File: src/rtl/rle_pkg.sv
// rtl/rle_pkg.sv - shared definitions for the DCT/threshold/RLE chain
package rle_pkg;

    localparam int VAL_W = 12;
    localparam int CNT_W = 3;
    localparam int SYM_W = VAL_W + CNT_W;

    typedef struct packed {
        logic [CNT_W-1:0]        cnt;
        logic signed [VAL_W-1:0] val;
    } rle_sym_t;

    typedef enum logic {
        RUN   = 1'b0,
        FLUSH = 1'b1
    } rle_state_e;

endpackage

File: src/rtl/word_fifo.sv
// rtl/word_fifo.sv - small output FIFO with registered count and full/empty flags
module word_fifo #(
    parameter int WIDTH = 33,
    parameter int DEPTH = 4
) (
    input  logic             clk,
    input  logic             rst_n,
    input  logic             push,
    input  logic [WIDTH-1:0] push_data,
    input  logic             pop,
    output logic [WIDTH-1:0] pop_data,
    output logic             full,
    output logic             empty
);

    localparam int PTR_W = (DEPTH > 1) ? $clog2(DEPTH) : 1;
    localparam logic [PTR_W:0]   DEPTH_C = (PTR_W+1)'(DEPTH);
    localparam logic [PTR_W-1:0] PTR_ONE = PTR_W'(1);
    localparam logic [PTR_W:0]   CNT_ONE = (PTR_W+1)'(1);

    logic [WIDTH-1:0] mem_q [DEPTH];
    logic [WIDTH-1:0] mem_d [DEPTH];
    logic [PTR_W-1:0] wr_q, wr_d, rd_q, rd_d;
    logic [PTR_W:0]   count_q, count_d;
    logic             do_push, do_pop;

    // Space is judged on the registered count, so a same-cycle pop never frees room for a push.
    assign full     = (count_q == DEPTH_C);
    assign empty    = (count_q == '0);
    assign do_push  = push && !full;
    assign do_pop   = pop && !empty;
    assign pop_data = empty ? '0 : mem_q[rd_q];

    always_comb begin
        for (int i = 0; i < DEPTH; i++) mem_d[i] = mem_q[i];
        wr_d    = wr_q;
        rd_d    = rd_q;
        count_d = count_q;
        if (do_push) begin
            mem_d[wr_q] = push_data;
            wr_d        = wr_q + PTR_ONE;
        end
        if (do_pop) rd_d = rd_q + PTR_ONE;
        case ({do_push, do_pop})
            2'b10:   count_d = count_q + CNT_ONE;
            2'b01:   count_d = count_q - CNT_ONE;
            default: count_d = count_q;
        endcase
    end

    always_ff @(posedge clk or negedge rst_n) begin
        if (!rst_n) begin
            for (int i = 0; i < DEPTH; i++) mem_q[i] <= '0;
            wr_q    <= '0;
            rd_q    <= '0;
            count_q <= '0;
        end else begin
            for (int i = 0; i < DEPTH; i++) mem_q[i] <= mem_d[i];
            wr_q    <= wr_d;
            rd_q    <= rd_d;
            count_q <= count_d;
        end
    end

endmodule

File: src/rtl/rle_word_packer.sv
// rtl/rle_word_packer.sv - packs RLE symbols LSB-first into fixed words with flush-terminated records
module rle_word_packer
    import rle_pkg::*;
#(
    parameter int VAL_W      = rle_pkg::VAL_W,
    parameter int CNT_W      = rle_pkg::CNT_W,
    parameter int WORD_W     = 32,
    parameter int FIFO_DEPTH = 4
) (
    input  logic              clk,
    input  logic              reset,
    input  logic              sym_valid,
    output logic              sym_ready,
    input  logic [VAL_W-1:0]  sym_value,
    input  logic [CNT_W-1:0]  sym_count,
    input  logic              flush,
    output logic              word_valid,
    input  logic              word_ready,
    output logic [WORD_W-1:0] word_data,
    output logic              word_last,
    output logic              busy
);

    localparam int SYM_BITS = VAL_W + CNT_W;
    localparam int ACC_W    = 2 * WORD_W;
    localparam int FILL_W   = $clog2(WORD_W + SYM_BITS + 1);
    localparam logic [FILL_W-1:0] WORD_F = FILL_W'(WORD_W);
    localparam logic [FILL_W-1:0] SYM_F  = FILL_W'(SYM_BITS);

    rle_state_e        state_q, state_d;
    logic [ACC_W-1:0]  acc_q, acc_d;
    logic [FILL_W-1:0] fill_q, fill_d;
    logic [ACC_W-1:0]  sym_ext;
    logic [WORD_W-1:0] pad_mask;
    logic              push;
    logic [WORD_W:0]   push_data;
    logic [WORD_W:0]   head;
    logic              fifo_full, fifo_empty;
    logic              sym_fire;

    assign sym_ready  = (state_q == RUN) && (fill_q <= WORD_F);
    assign sym_fire   = sym_valid && sym_ready;
    assign word_valid = !fifo_empty;
    assign word_last  = head[WORD_W];
    assign word_data  = head[WORD_W-1:0];
    assign busy       = (state_q == FLUSH) || !fifo_empty || (fill_q != '0);

    always_comb begin
        state_d   = state_q;
        acc_d     = acc_q;
        fill_d    = fill_q;
        push      = 1'b0;
        push_data = '0;
        sym_ext   = ACC_W'({sym_count, sym_value});
        pad_mask  = ~({WORD_W{1'b1}} << fill_q);

        // Full words leave only when strictly more than a word is held, so a remainder always survives.
        if (!fifo_full && (fill_q > WORD_F)) begin
            push      = 1'b1;
            push_data = {1'b0, acc_q[WORD_W-1:0]};
            acc_d     = acc_q >> WORD_W;
            fill_d    = fill_q - WORD_F;
        end

        case (state_q)
            RUN: begin
                if (sym_fire) begin
                    acc_d  = acc_d | (sym_ext << fill_q);
                    fill_d = fill_d + SYM_F;
                end
                if (flush && (fill_d != '0)) state_d = FLUSH;
            end
            FLUSH: begin
                if (fill_q == '0) begin
                    state_d = RUN;
                end else if (!fifo_full && (fill_q <= WORD_F)) begin
                    push      = 1'b1;
                    push_data = {1'b1, acc_q[WORD_W-1:0] & pad_mask};
                    acc_d     = '0;
                    fill_d    = '0;
                    state_d   = RUN;
                end
            end
            default: state_d = RUN;
        endcase
    end

    always_ff @(posedge clk or negedge reset) begin
        if (!reset) begin
            state_q <= RUN;
            acc_q   <= '0;
            fill_q  <= '0;
        end else begin
            state_q <= state_d;
            acc_q   <= acc_d;
            fill_q  <= fill_d;
        end
    end

    word_fifo #(
        .WIDTH (WORD_W + 1),
        .DEPTH (FIFO_DEPTH)
    ) u_fifo (
        .clk       (clk),
        .rst_n     (reset),
        .push      (push),
        .push_data (push_data),
        .pop       (word_valid && word_ready),
        .pop_data  (head),
        .full      (fifo_full),
        .empty     (fifo_empty)
    );

endmodule

File: config.mk
export PLATFORM = ihp-sg13g2
export DESIGN_NAME = rle_word_packer
export DESIGN_NICKNAME = d
export VERILOG_FILES = /design/src/rtl/rle_pkg.sv /design/src/rtl/word_fifo.sv /design/src/rtl/rle_word_packer.sv
export SDC_FILE = /design/constraint.sdc
export NUM_CORES = 1
export LEC_CHECK = 0
export ABC_AREA = 1
export BUFFER_PORTS_ARGS = -buffer_cell sg13g2_buf_2
export CORE_MARGIN = 20
export CORE_UTILIZATION = 47
export CTS_CLUSTER_DIAMETER = 150
export DETAILED_ROUTE_END_ITERATION = 8
export GPL_ROUTABILITY_DRIVEN = 0
export PLACE_DENSITY = 0.66
export REMOVE_ABC_BUFFERS = 1
export SKIP_CTS_REPAIR_TIMING = 1
export SYNTH_ARGS = -nofsm -noshare
export SYNTH_HDL_FRONTEND = slang
export SYNTH_SLANG_ARGS = --single-unit
File: constraint.sdc
create_clock -name clk -period 1.8 [get_ports clk]
set_input_delay 0 -clock clk [delete_from_list [all_inputs] [get_ports clk]]
set_output_delay 0 -clock clk [all_outputs]
set_load 0.1 [all_outputs]
==> impl_results.md, run 1 <==
- Status: finished, final reports clean
- Clock transition at path regs: around 0.030 ns
- FMAX: 590 MHz
- Final hold viol count: 0
- Most used cell, CP: nand2_2
- Leakage: 1.31 uW
- Post-synthesis mux area share: 4.57%
- Largest net degree at the start of global routing: 9
- Max-fanout violation count: 0
- Synth top area share: about 51%
- Skew final: between 0.015 and 0.02 ns
- Critical path endpoint category: register
- Final worst path period share: 94.2%
- Required time of the critical path: slightly below 2 ns
- Syn avg cell area: 14.9 um^2
- Tmin final: 1.70 ns
- Core Util, Final: 56.0%
- Critical-path cell list: nor2_2, nand3_1, nand2_2, nand2_2, inv_4, nor2_2, nand2_2, nor3_1, buf_4, buf_2, mux2_1
- Max VDD drop: 43000 uV
- Simple-Gate Fraction of Synth Area: between 10% and 20%
- Post-synth cell types: 29
- Sequential fraction of the synthesis area: 50.8%
- Setup CP Type: reg2reg
- Via density per instance: 6.37
- Synth Register Bits: 210
- First-pass GRT wire length: 66.1 mm
- Final Max Tran Viols: 0
- Final HPWL from detailed placement: 33.4 mm
- Min-Delay Path Class: in2async
- Routed WL: 42.6 mm
- Tot GR Track Use: 9.15%
- Vias in the first global route: slightly below 10000
- Crit start category: register
- ANT nets after route: 0
- Top cells by area, synth: dfrbpq_1 51%, nand2_1 9.0%, o21ai_1 7.8%
- Finish-stage setup viols: 0
- Tap Cells: 0
- Port bufs: 55
- Fin nets: 1566
- Yosys Warn Count: 1
- 1st-iter DRT viols: 607
- PwrDens: between 900 and 1000 nW/um^2
- Area growth, synth to finish: 16.8%
- Skew-Pair Late Insertion Delay: 0.31 ns
- R2R Path Start: fill_q[1]
- Die Area: about 61000 um^2
- Die span in x: around 250 um
- Total number of vias: around 10000
- Core box area: 42200 um^2
- Layout cell share with drive strength beyond 1: 10.2%
- Diodes inserted: 0
- Setup slack, reg-to-reg: 0.10 ns
- CTS buffer count: 32
- Io pins: 56
- Grt total ovfl: 0
- Antenna violations before repair: 0
- Metal3 wire length: 19.1 mm
- Post-Synthesis Cells: 1354
- H-tree depth: 2
- Maximum clock path buffer count: 3
- CTS tree: built
- Reg-to-reg endpoint: u_fifo.mem_q[106]
- Worst r2r path cells: 11
- DRT Metal2 WL: 21.7 mm
- Core Rows: between 50 and 60
- Post-synthesis compound-gate area fraction: 16.3%
- RSZ-0062 raised after global routing: true
- # clock sinks: 210
- Worst Tran Pin Value: between 0.3 and 0.4 ns
- Max Cap Viol: 0
- Hold slack: approximately 0.048 ns
- Synthesized area: 20200 um^2
- Initial Util: 47.9%
- Filler cells: 2296
- Initial DRT Pass Iterations: 5
- Post-synth top area cell: dfrbpq_1
- Root Buffer: buf_8
- Main combinational cell family by area after synthesis: simple AND/OR/NAND/NOR gates
- DRC: 0
- Routed len/inst: 27.6 um
- WL Metal4: 1.80 mm
- Crit-path max cell delay: 0.24 ns
- Crit path max fanout: 7
- Die Y: around 250 um
- Slew headroom: 85.6%
- Slowest CP cell: dfrbpq_1
- WP data arrival: 1.88 ns
- Xor and xnor area share after synthesis: 0.430%
## synthesized netlist by cell type
cell type and count:
a21o_1 2, a21oi_1 171, a22oi_1 12, and2_1 4, buf_1 52, buf_2 20, buf_4 8, buf_8 10
dfrbpq_1 210, inv_1 126, inv_2 4, inv_4 3, mux2_1 51, nand2_1 251, nand2_2 3, nand2b_1 38
nand3_1 54, nand3b_1 1, nand4_1 4, nor2_1 105, nor2_2 6, nor2b_1 19, nor3_1 13, nor3_2 3
nor4_1 2, o21ai_1 175, or2_1 1, xnor2_1 5, xor2_1 1
## cells by family after synthesis
family                 after synthesis
AO/OA/AOI/OAI                      360
XOR/XNOR                             6
buffers and inverters              223
flip-flops                         210
multiplexers                        51
AND/OR/NAND/NOR                    504
## worst max-delay path by stage
| stage | depth (start not counted) | end | start |
|---|---|---|---|
| 2_1_floorplan | 9 | u_fifo.mem_q[106] | fill_q[2] |
| 3_3_place_gp | 11 | u_fifo.mem_q[128] | fill_q[1] |
| 3_5_place_dp | 11 | u_fifo.mem_q[106] | fill_q[1] |
| 4_1_cts | 7 | word_data[5] | u_fifo.rd_q[0] |
| 5_1_grt | 11 | u_fifo.mem_q[106] | fill_q[0] |
| 6_report | 11 | u_fifo.mem_q[106] | fill_q[1] |
## power breakdown
| part | switching, uW | total [uW] | internal, uW |
|---|---|---|---|
| Combinational | 6780 | 10600 | 3860 |
| Clock | 1330 | 3860 | 2530 |
| Sequential | 478 | 8970 | 8490 |
## metal layers
| layer | track usage [%] | vias up | part of all wire, % |
|---|---|---|---|
| Metal4 | 0.313 | 2 | 4.2 |
| Metal5 | 0 | - | 0.059 |
| Metal3 | 14.4 | 266 | 45 |
| Metal2 | 22.8 | 4579 | 51 |
| Metal1 | - | 4996 | - |
## stage by stage
step,setup TNS [ns],instance area [um^2],power (uW),cells,setup slack [ns]
4_1_cts,-0.131,23500,23400,1543,-0.0431
6_report,0,23600,23500,1546,0.104
3_5_place_dp,0,22100,19500,1509,0.0782
2_1_floorplan,-223.95,19300,15300,1264,-1.77
5_1_grt,-0.00521,23600,24600,1546,-0.00252
3_3_place_gp,0,22100,19400,1509,0.128
## placed cells by master, fill, tap and decap left out, types with 12 or more instances in the layout
cell,netlist,layout
mux2_1,51,51
inv_1,126,124
o21ai_1,175,175
buf_1,52,152
nand2_1,251,251
a22oi_1,12,12
nor2b_1,19,19
buf_2,20,64
nor2_1,105,101
buf_16,0,49
nand2b_1,38,38
dfrbpq_1,210,209
nand3_1,54,54
a21oi_1,171,171
## state kept, by name, summed over array words and instances (netlist names)
name / count
acc_q: 64
u_fifo.wr_q: 2
u_fifo.rd_q: 2
u_fifo.count_q: 3
u_fifo.mem_q: 132
fill_q: 6
state_q: 1
## critical path, delay by kind of cell, from the launching register on
| kind | cells | cell delay [ns] |
|---|---|---|
| buffers and inverters | 3 | 0.39 |
| muxes | 1 | 0.19 |
| and+or+nand+nor | 7 | 0.77 |
| DFF | 1 | 0.24 |
## area by class of cell
type	count	area (um^2)	area share, %
clock buffers	34	1430	6.06
multi-input cells	921	8340	35.3
flip-flops and latches	210	10300	43.5
repair buffers	248	2830	12.0
inverters	133	751	3.18
Power figures use the tool's default switching activity.
==> run 2: changes to the inputs <==
PLACE_DENSITY = 0.76   (was 0.66)
==> run 2 against run 1 <==
Global-route usage is 0.092 points lower. Die area unchanged. Power shrank 3.0%. Final area down 1.6%. Final cell count hardly changed. Largest cell class unchanged. Largest power group unchanged. Fmax is 3.7% lower. Worst setup slack got worse by 0.065 ns. Sequential cell count unchanged. Routed wire length is 0.60% lower.
==> impl_results.md, run 2 (synthesis results as in run 1) <==
- DRT Metal2 WL: approximately 21 mm
- Critical-path cell list: nor2_2, nand3_1, nand2_2, nand2_2, inv_4, nor2_2, nand2_2, nor3_1, buf_4, buf_2, mux2_1
- CTS buffer count: 32
- Skew-Pair Late Insertion Delay: 0.31 ns
- Layout cell share with drive strength beyond 1: 9.84%
- Root Buffer: buf_8
- Clock transition at path regs: about 0.030 ns
- Total number of vias: 9950
- Max Cap Viol: 0
- Crit start category: register
- Diodes inserted: 0
- First-pass GRT wire length: 66.1 mm
- Most frequent cells in the layout: 250 x nand2_1, 210 x dfrbpq_1, 175 x o21ai_1
- Die span in x: 247 um
- 1st-iter DRT viols: 662
- Io pins: 56
- Required time of the critical path: approximately 2.0 ns
- WL Metal4: 2.18 mm
- Final Max Tran Viols: 0
- Metal3 wire length: 18.7 mm
- Tap Cells: 0
- PwrDens: 979 nW/um^2
- Area growth, synth to finish: 14.9%
- Final HPWL from detailed placement: 33.0 mm
- Final worst path period share: approximately 98%
- CTS tree: built
- Core Rows: 54
- Grt total ovfl: 0
- Max VDD drop: 33900 uV
- Critical path endpoint category: register
- Largest net degree at the start of global routing: 9
- Leakage: 1.33 uW
- DRC: 0
- Tmin final: 1.76 ns
- Finish-stage setup viols: 0
- Crit-path max cell delay: 0.24 ns
- Crit path max fanout: 8
- Routed WL: 42.4 mm
- FMAX: 568 MHz
- Port bufs: 55
- Final hold viol count: 0
- Routed len/inst: roughly 27 um
- # clock sinks: 210
- Maximum clock path buffer count: 3
- Worst Tran Pin Value: 0.444 ns
- Hold slack: 0.0593 ns
- Max FFs per register: 132
- Fin nets: 1565
- Core box area: ~42000 um^2
- ANT nets after route: 0
- Reg with most FFs: u_fifo.mem_q
- Skew final: ~0.015 ns
- Final setup TNS: 0 ns
- Tot GR Track Use: 9.05%
- Most used cell, CP: nand2_2
- Die Y: 247 um
- Regs by FF count: u_fifo.mem_q: 132 flops, acc_q: 64 flops, fill_q: 6 flops
- Status: finished, final reports clean
- Initial Util: between 40 and 50%
- WP buf/inv: 3
- Initial DRT Pass Iterations: 5
- Commonest non-fill, non-tap cell in the layout: nand2_1
- Vias in the first global route: 9825
- Max-fanout violation count: 0
- Slowest CP cell: dfrbpq_1
- Via density per instance: 6.44
- WP data arrival: 1.94 ns
- Min-Delay Path Class: in2reg
- Setup CP Type: reg2reg
- Die Area: 61200 um^2
- Antenna violations before repair: 0
- Slew headroom: 82.3%
- CP delay by family, top: simple AND/OR/NAND/NOR gates
- H-tree depth: 2
[run 2: cell types whose count changed in the layout (fill, tap and decap cells not counted), moves of 2 or more]
cell,before,now
nor2_1,101,104
buf_1,152,149
nor3_2,8,4
buf_4,3,5
buf_8,11,13
buf_2,64,72
nor3_1,8,12
buf_16,49,38
nor2_2,10,7
[run 2: stage by stage]
step | instance area [um^2] | utilization, % | total power (uW) | instances | setup slack (ns)
6_report | 23300 | 55.1 | 22800 | 1545 | 0.0396
3_3_place_gp | 21700 | 51.3 | 18600 | 1504 | 0.192
4_1_cts | 23100 | 54.7 | 22700 | 1538 | 0.0637
5_1_grt | 23300 | 55.1 | 23800 | 1545 | -0.0338
2_1_floorplan | 19300 | - | 15300 | 1264 | -1.77
3_5_place_dp | 21700 | 51.3 | 18800 | 1504 | 0.112
[run 2: final timing paths]
check / start / endpoint / slack, ns / cells after the start
worst min-delay path: sym_value[0] / acc_q[16] / 0.06 / 5
worst max register to register: fill_q[0] / u_fifo.mem_q[129] / 0.04 / 11
worst max-delay path: fill_q[0] / u_fifo.mem_q[129] / 0.04 / 11
max in group asynchronous: reset / u_fifo.mem_q[68] / 0.79 / 5
min in group asynchronous: reset / u_fifo.mem_q[11] / 0.33 / 2
worst min register to register: acc_q[49] / acc_q[49] / 0.28 / 1
[run 2: area by class of cell]
class / count / area, um^2
Fill cell: 2281 / 19000
Sequential cell: 210 / 10300
Multi-Input combinational cell: 921 / 8310
Timing Repair Buffer: 247 / 2470
Clock buffer: 34 / 1430
Inverter: 133 / 749
[run 2: metal layers]
layer	vias up	share of wire (%)	track usage [%]
Metal1	4985	-	-
Metal2	4608	51	22.9
Metal3	350	44	14.1
Metal4	7	5.1	0.0640
Metal5	-	0.15	0.0225
[run 2: tightest hold or removal path, stage by stage]
cell and delay [ns]:
buf_2 0.07, inv_1 0.06, nor2_1 0.06, a22oi_1 0.08
nand2_1 0.05
[run 2: power by group]
part	internal (uW)	total, uW	switching [uW]
logic	3230	9920	6680
registers	8490	8960	472
clock network	2530	3890	1360
==> run 3: changes to the inputs <==
PLACE_DENSITY = 0.78   (was 0.76)
REMOVE_ABC_BUFFERS = unset   (was 1)
clock period = 1.6 ns   (was 1.8 ns; I/O delays follow)
==> run 3 against run 2 <==
Count of clock-buffer cells in the layout unchanged. Final cell count up 1.3%. Final area up 4.0%. Fmax up 15%. Via count up 3.9%. Register-to-register slack better by 0.03 ns. Worst setup slack better by 0.028 ns. Critical path depth unchanged. Core utilization up 2.2 points. Hold slack worse by 0.010 ns. Clock skew up 0.00092 ns. Sequential power up 13%.
==> impl_results.md, run 3 (synthesis results as in run 1) <==
- Most frequent cells in the layout: 250 x nand2_1, 210 x dfrbpq_1, 175 x o21ai_1
- Required time of the critical path: 1.77 ns
- Total number of vias: 10300
- # clock sinks: 210
- Finish-stage setup viols: 0
- Final Max Tran Viols: 0
- Grt total ovfl: 0
- Port bufs: 55
- Setup CP Type: reg2reg
- Io pins: 56
- Net Count, Synth: 1374
- Layout cell share with drive strength beyond 1: 11.9%
- Setup ws final: 0.0674 ns
- Area growth, synth to finish: 19.5%
- Max Cap Viol: 0
- Tot GR Track Use: a little under a tenth
- H-tree depth: 2
- Critical path endpoint category: register
- Maximum clock path buffer count: 3
- Comb power frac: 47.1%
- Status: finished, final reports clean
- Min-Delay Path Class: in2reg
- CTS tree: built
- Root Buffer: buf_8
- Core box area: roughly 42000 um^2
- Antenna violations before repair: 0
- Die Y: 247 um
- Clock transition at path regs: 0.03 ns
- Placed insts: 1519
- Skew final: 0.0159 ns
- Commonest non-fill, non-tap cell in the layout: nand2_1
- Crit start category: register
- PwrDens: about 1100 nW/um^2
- Slew headroom: 82.2%
- Routed len/inst: 28.0 um
- Max VDD drop: 41100 uV
- Fin nets: 1585
- Worst Tran Pin Value: 0.446 ns
- Final HPWL from detailed placement: 33.6 mm
- Via density per instance: 6.61
- Net Sw Frac: 36.5%
- Regs by FF count: u_fifo.mem_q: 132 flops, acc_q: 64 flops, fill_q: 6 flops
- ANT nets after route: 0
- Clk pwr share: 15.9%
- Post-Layout Cell Count: 1565
- Final hold viol count: 0
- DRC: 0
- Crit path max fanout: 8
- Skew-Pair Late Insertion Delay: 0.31 ns
- Dpl ws: 0.00827 ns
- Die Area: 61200 um^2
- WP data arrival: approximately 1.7 ns
- Int Power: 17400 uW
- Setup slack, reg-to-reg: 0.07 ns
- Max-fanout violation count: 0
- Power Total: 27300 uW
- Vias in the first global route: 9816
- Diodes inserted: 0
- Final worst path period share: approximately 96%
- Core Rows: 54
- Psw: 9960 uW
- First-pass GRT wire length: 67.4 mm
- FMAX: 652 MHz
- Die span in x: 247 um
- Sequential share of power: 36.9%
- Max FFs per register: 132
- Initial Util: between 40% and 50%
- CTS buffer count: 32
- RSZ-0062 raised after global routing: true
- Routed WL: 43.8 mm
- 1st-iter DRT viols: 633
- Largest net degree at the start of global routing: 9
- Tmin final: roughly 1.5 ns
- Filler cells: 2129
- Reg with most FFs: u_fifo.mem_q
- Tap Cells: 0
- Initial DRT Pass Iterations: 4
- Leakage: 1.33 uW
run 3: cell count changes in the layout (fill, tap and decap cells not counted), sizes merged:
cell,previous run,this run
buf,277,297
run 3: critical path: stages (launching register included):
cell	delay (ns)
dfrbpq_1	0.22
buf_2	0.13
nor2_1	0.06
inv_2	0.05
nor2_1	0.05
nand2_1	0.07
nand2_2	0.17
nor3_2	0.14
buf_2	0.18
buf_2	0.16
nand2_1	0.10
o21ai_1	0.05
run 3: per-layer routing:
metal | track usage [%] | share of wire [%] | up-vias | routed length, um
Metal3 | 13.6 | 42 | 490 | 18300
Metal1 | - | - | 5023 | -
Metal4 | 0.726 | 7.3 | 8 | 3190
Metal2 | 23.6 | 51 | 4816 | 22300
Metal5 | 0 | 0.10 | - | 45
run 3: path summary, 6_finish.rpt:
kind,from,end,depth (start not counted)
worst min-delay path,sym_value[0],acc_q[16],5
worst max-delay path,fill_q[4],u_fifo.mem_q[57],11
worst min register to register,acc_q[59],acc_q[59],1
worst max register to register,fill_q[4],u_fifo.mem_q[57],11
max in group asynchronous,reset,u_fifo.mem_q[78],5
min in group asynchronous,reset,u_fifo.mem_q[3],2
run 3: cell type report:
| class | count | area [um^2] | share of cell area [%] |
|---|---|---|---|
| clock buffers | 34 | 1430 | 5.93 |
| inverters | 133 | 749 | 3.10 |
| multi-input cells | 921 | 8380 | 34.7 |
| flip-flops and latches | 210 | 10300 | 42.5 |
| repair buffers | 267 | 3330 | 13.8 |
run 3: per-stage QoR:
step	util [%]	hold slack, ns	instance area (um^2)	TNS, ns
after floorplan	-	0.0970	20200	0
after global placement	53.2	0.232	22400	0
after detailed placement	53.2	0.235	22400	0
after CTS	56.6	-0.0895	23900	0
after global routing	57.3	0.0684	24200	-0.0593
final	57.3	0.0491	24200	0
run 3: power groups by stage:
stage / clock [uW] / sequential [uW] / combinational (uW)
2_1_floorplan: 0 / 9930 / 7710
3_3_place_gp: 0 / 10100 / 12300
3_5_place_dp: 0 / 10100 / 12500
4_1_cts: 4360 / 10100 / 12600
5_1_grt: 4520 / 10200 / 13700
6_report: 4350 / 10100 / 12900
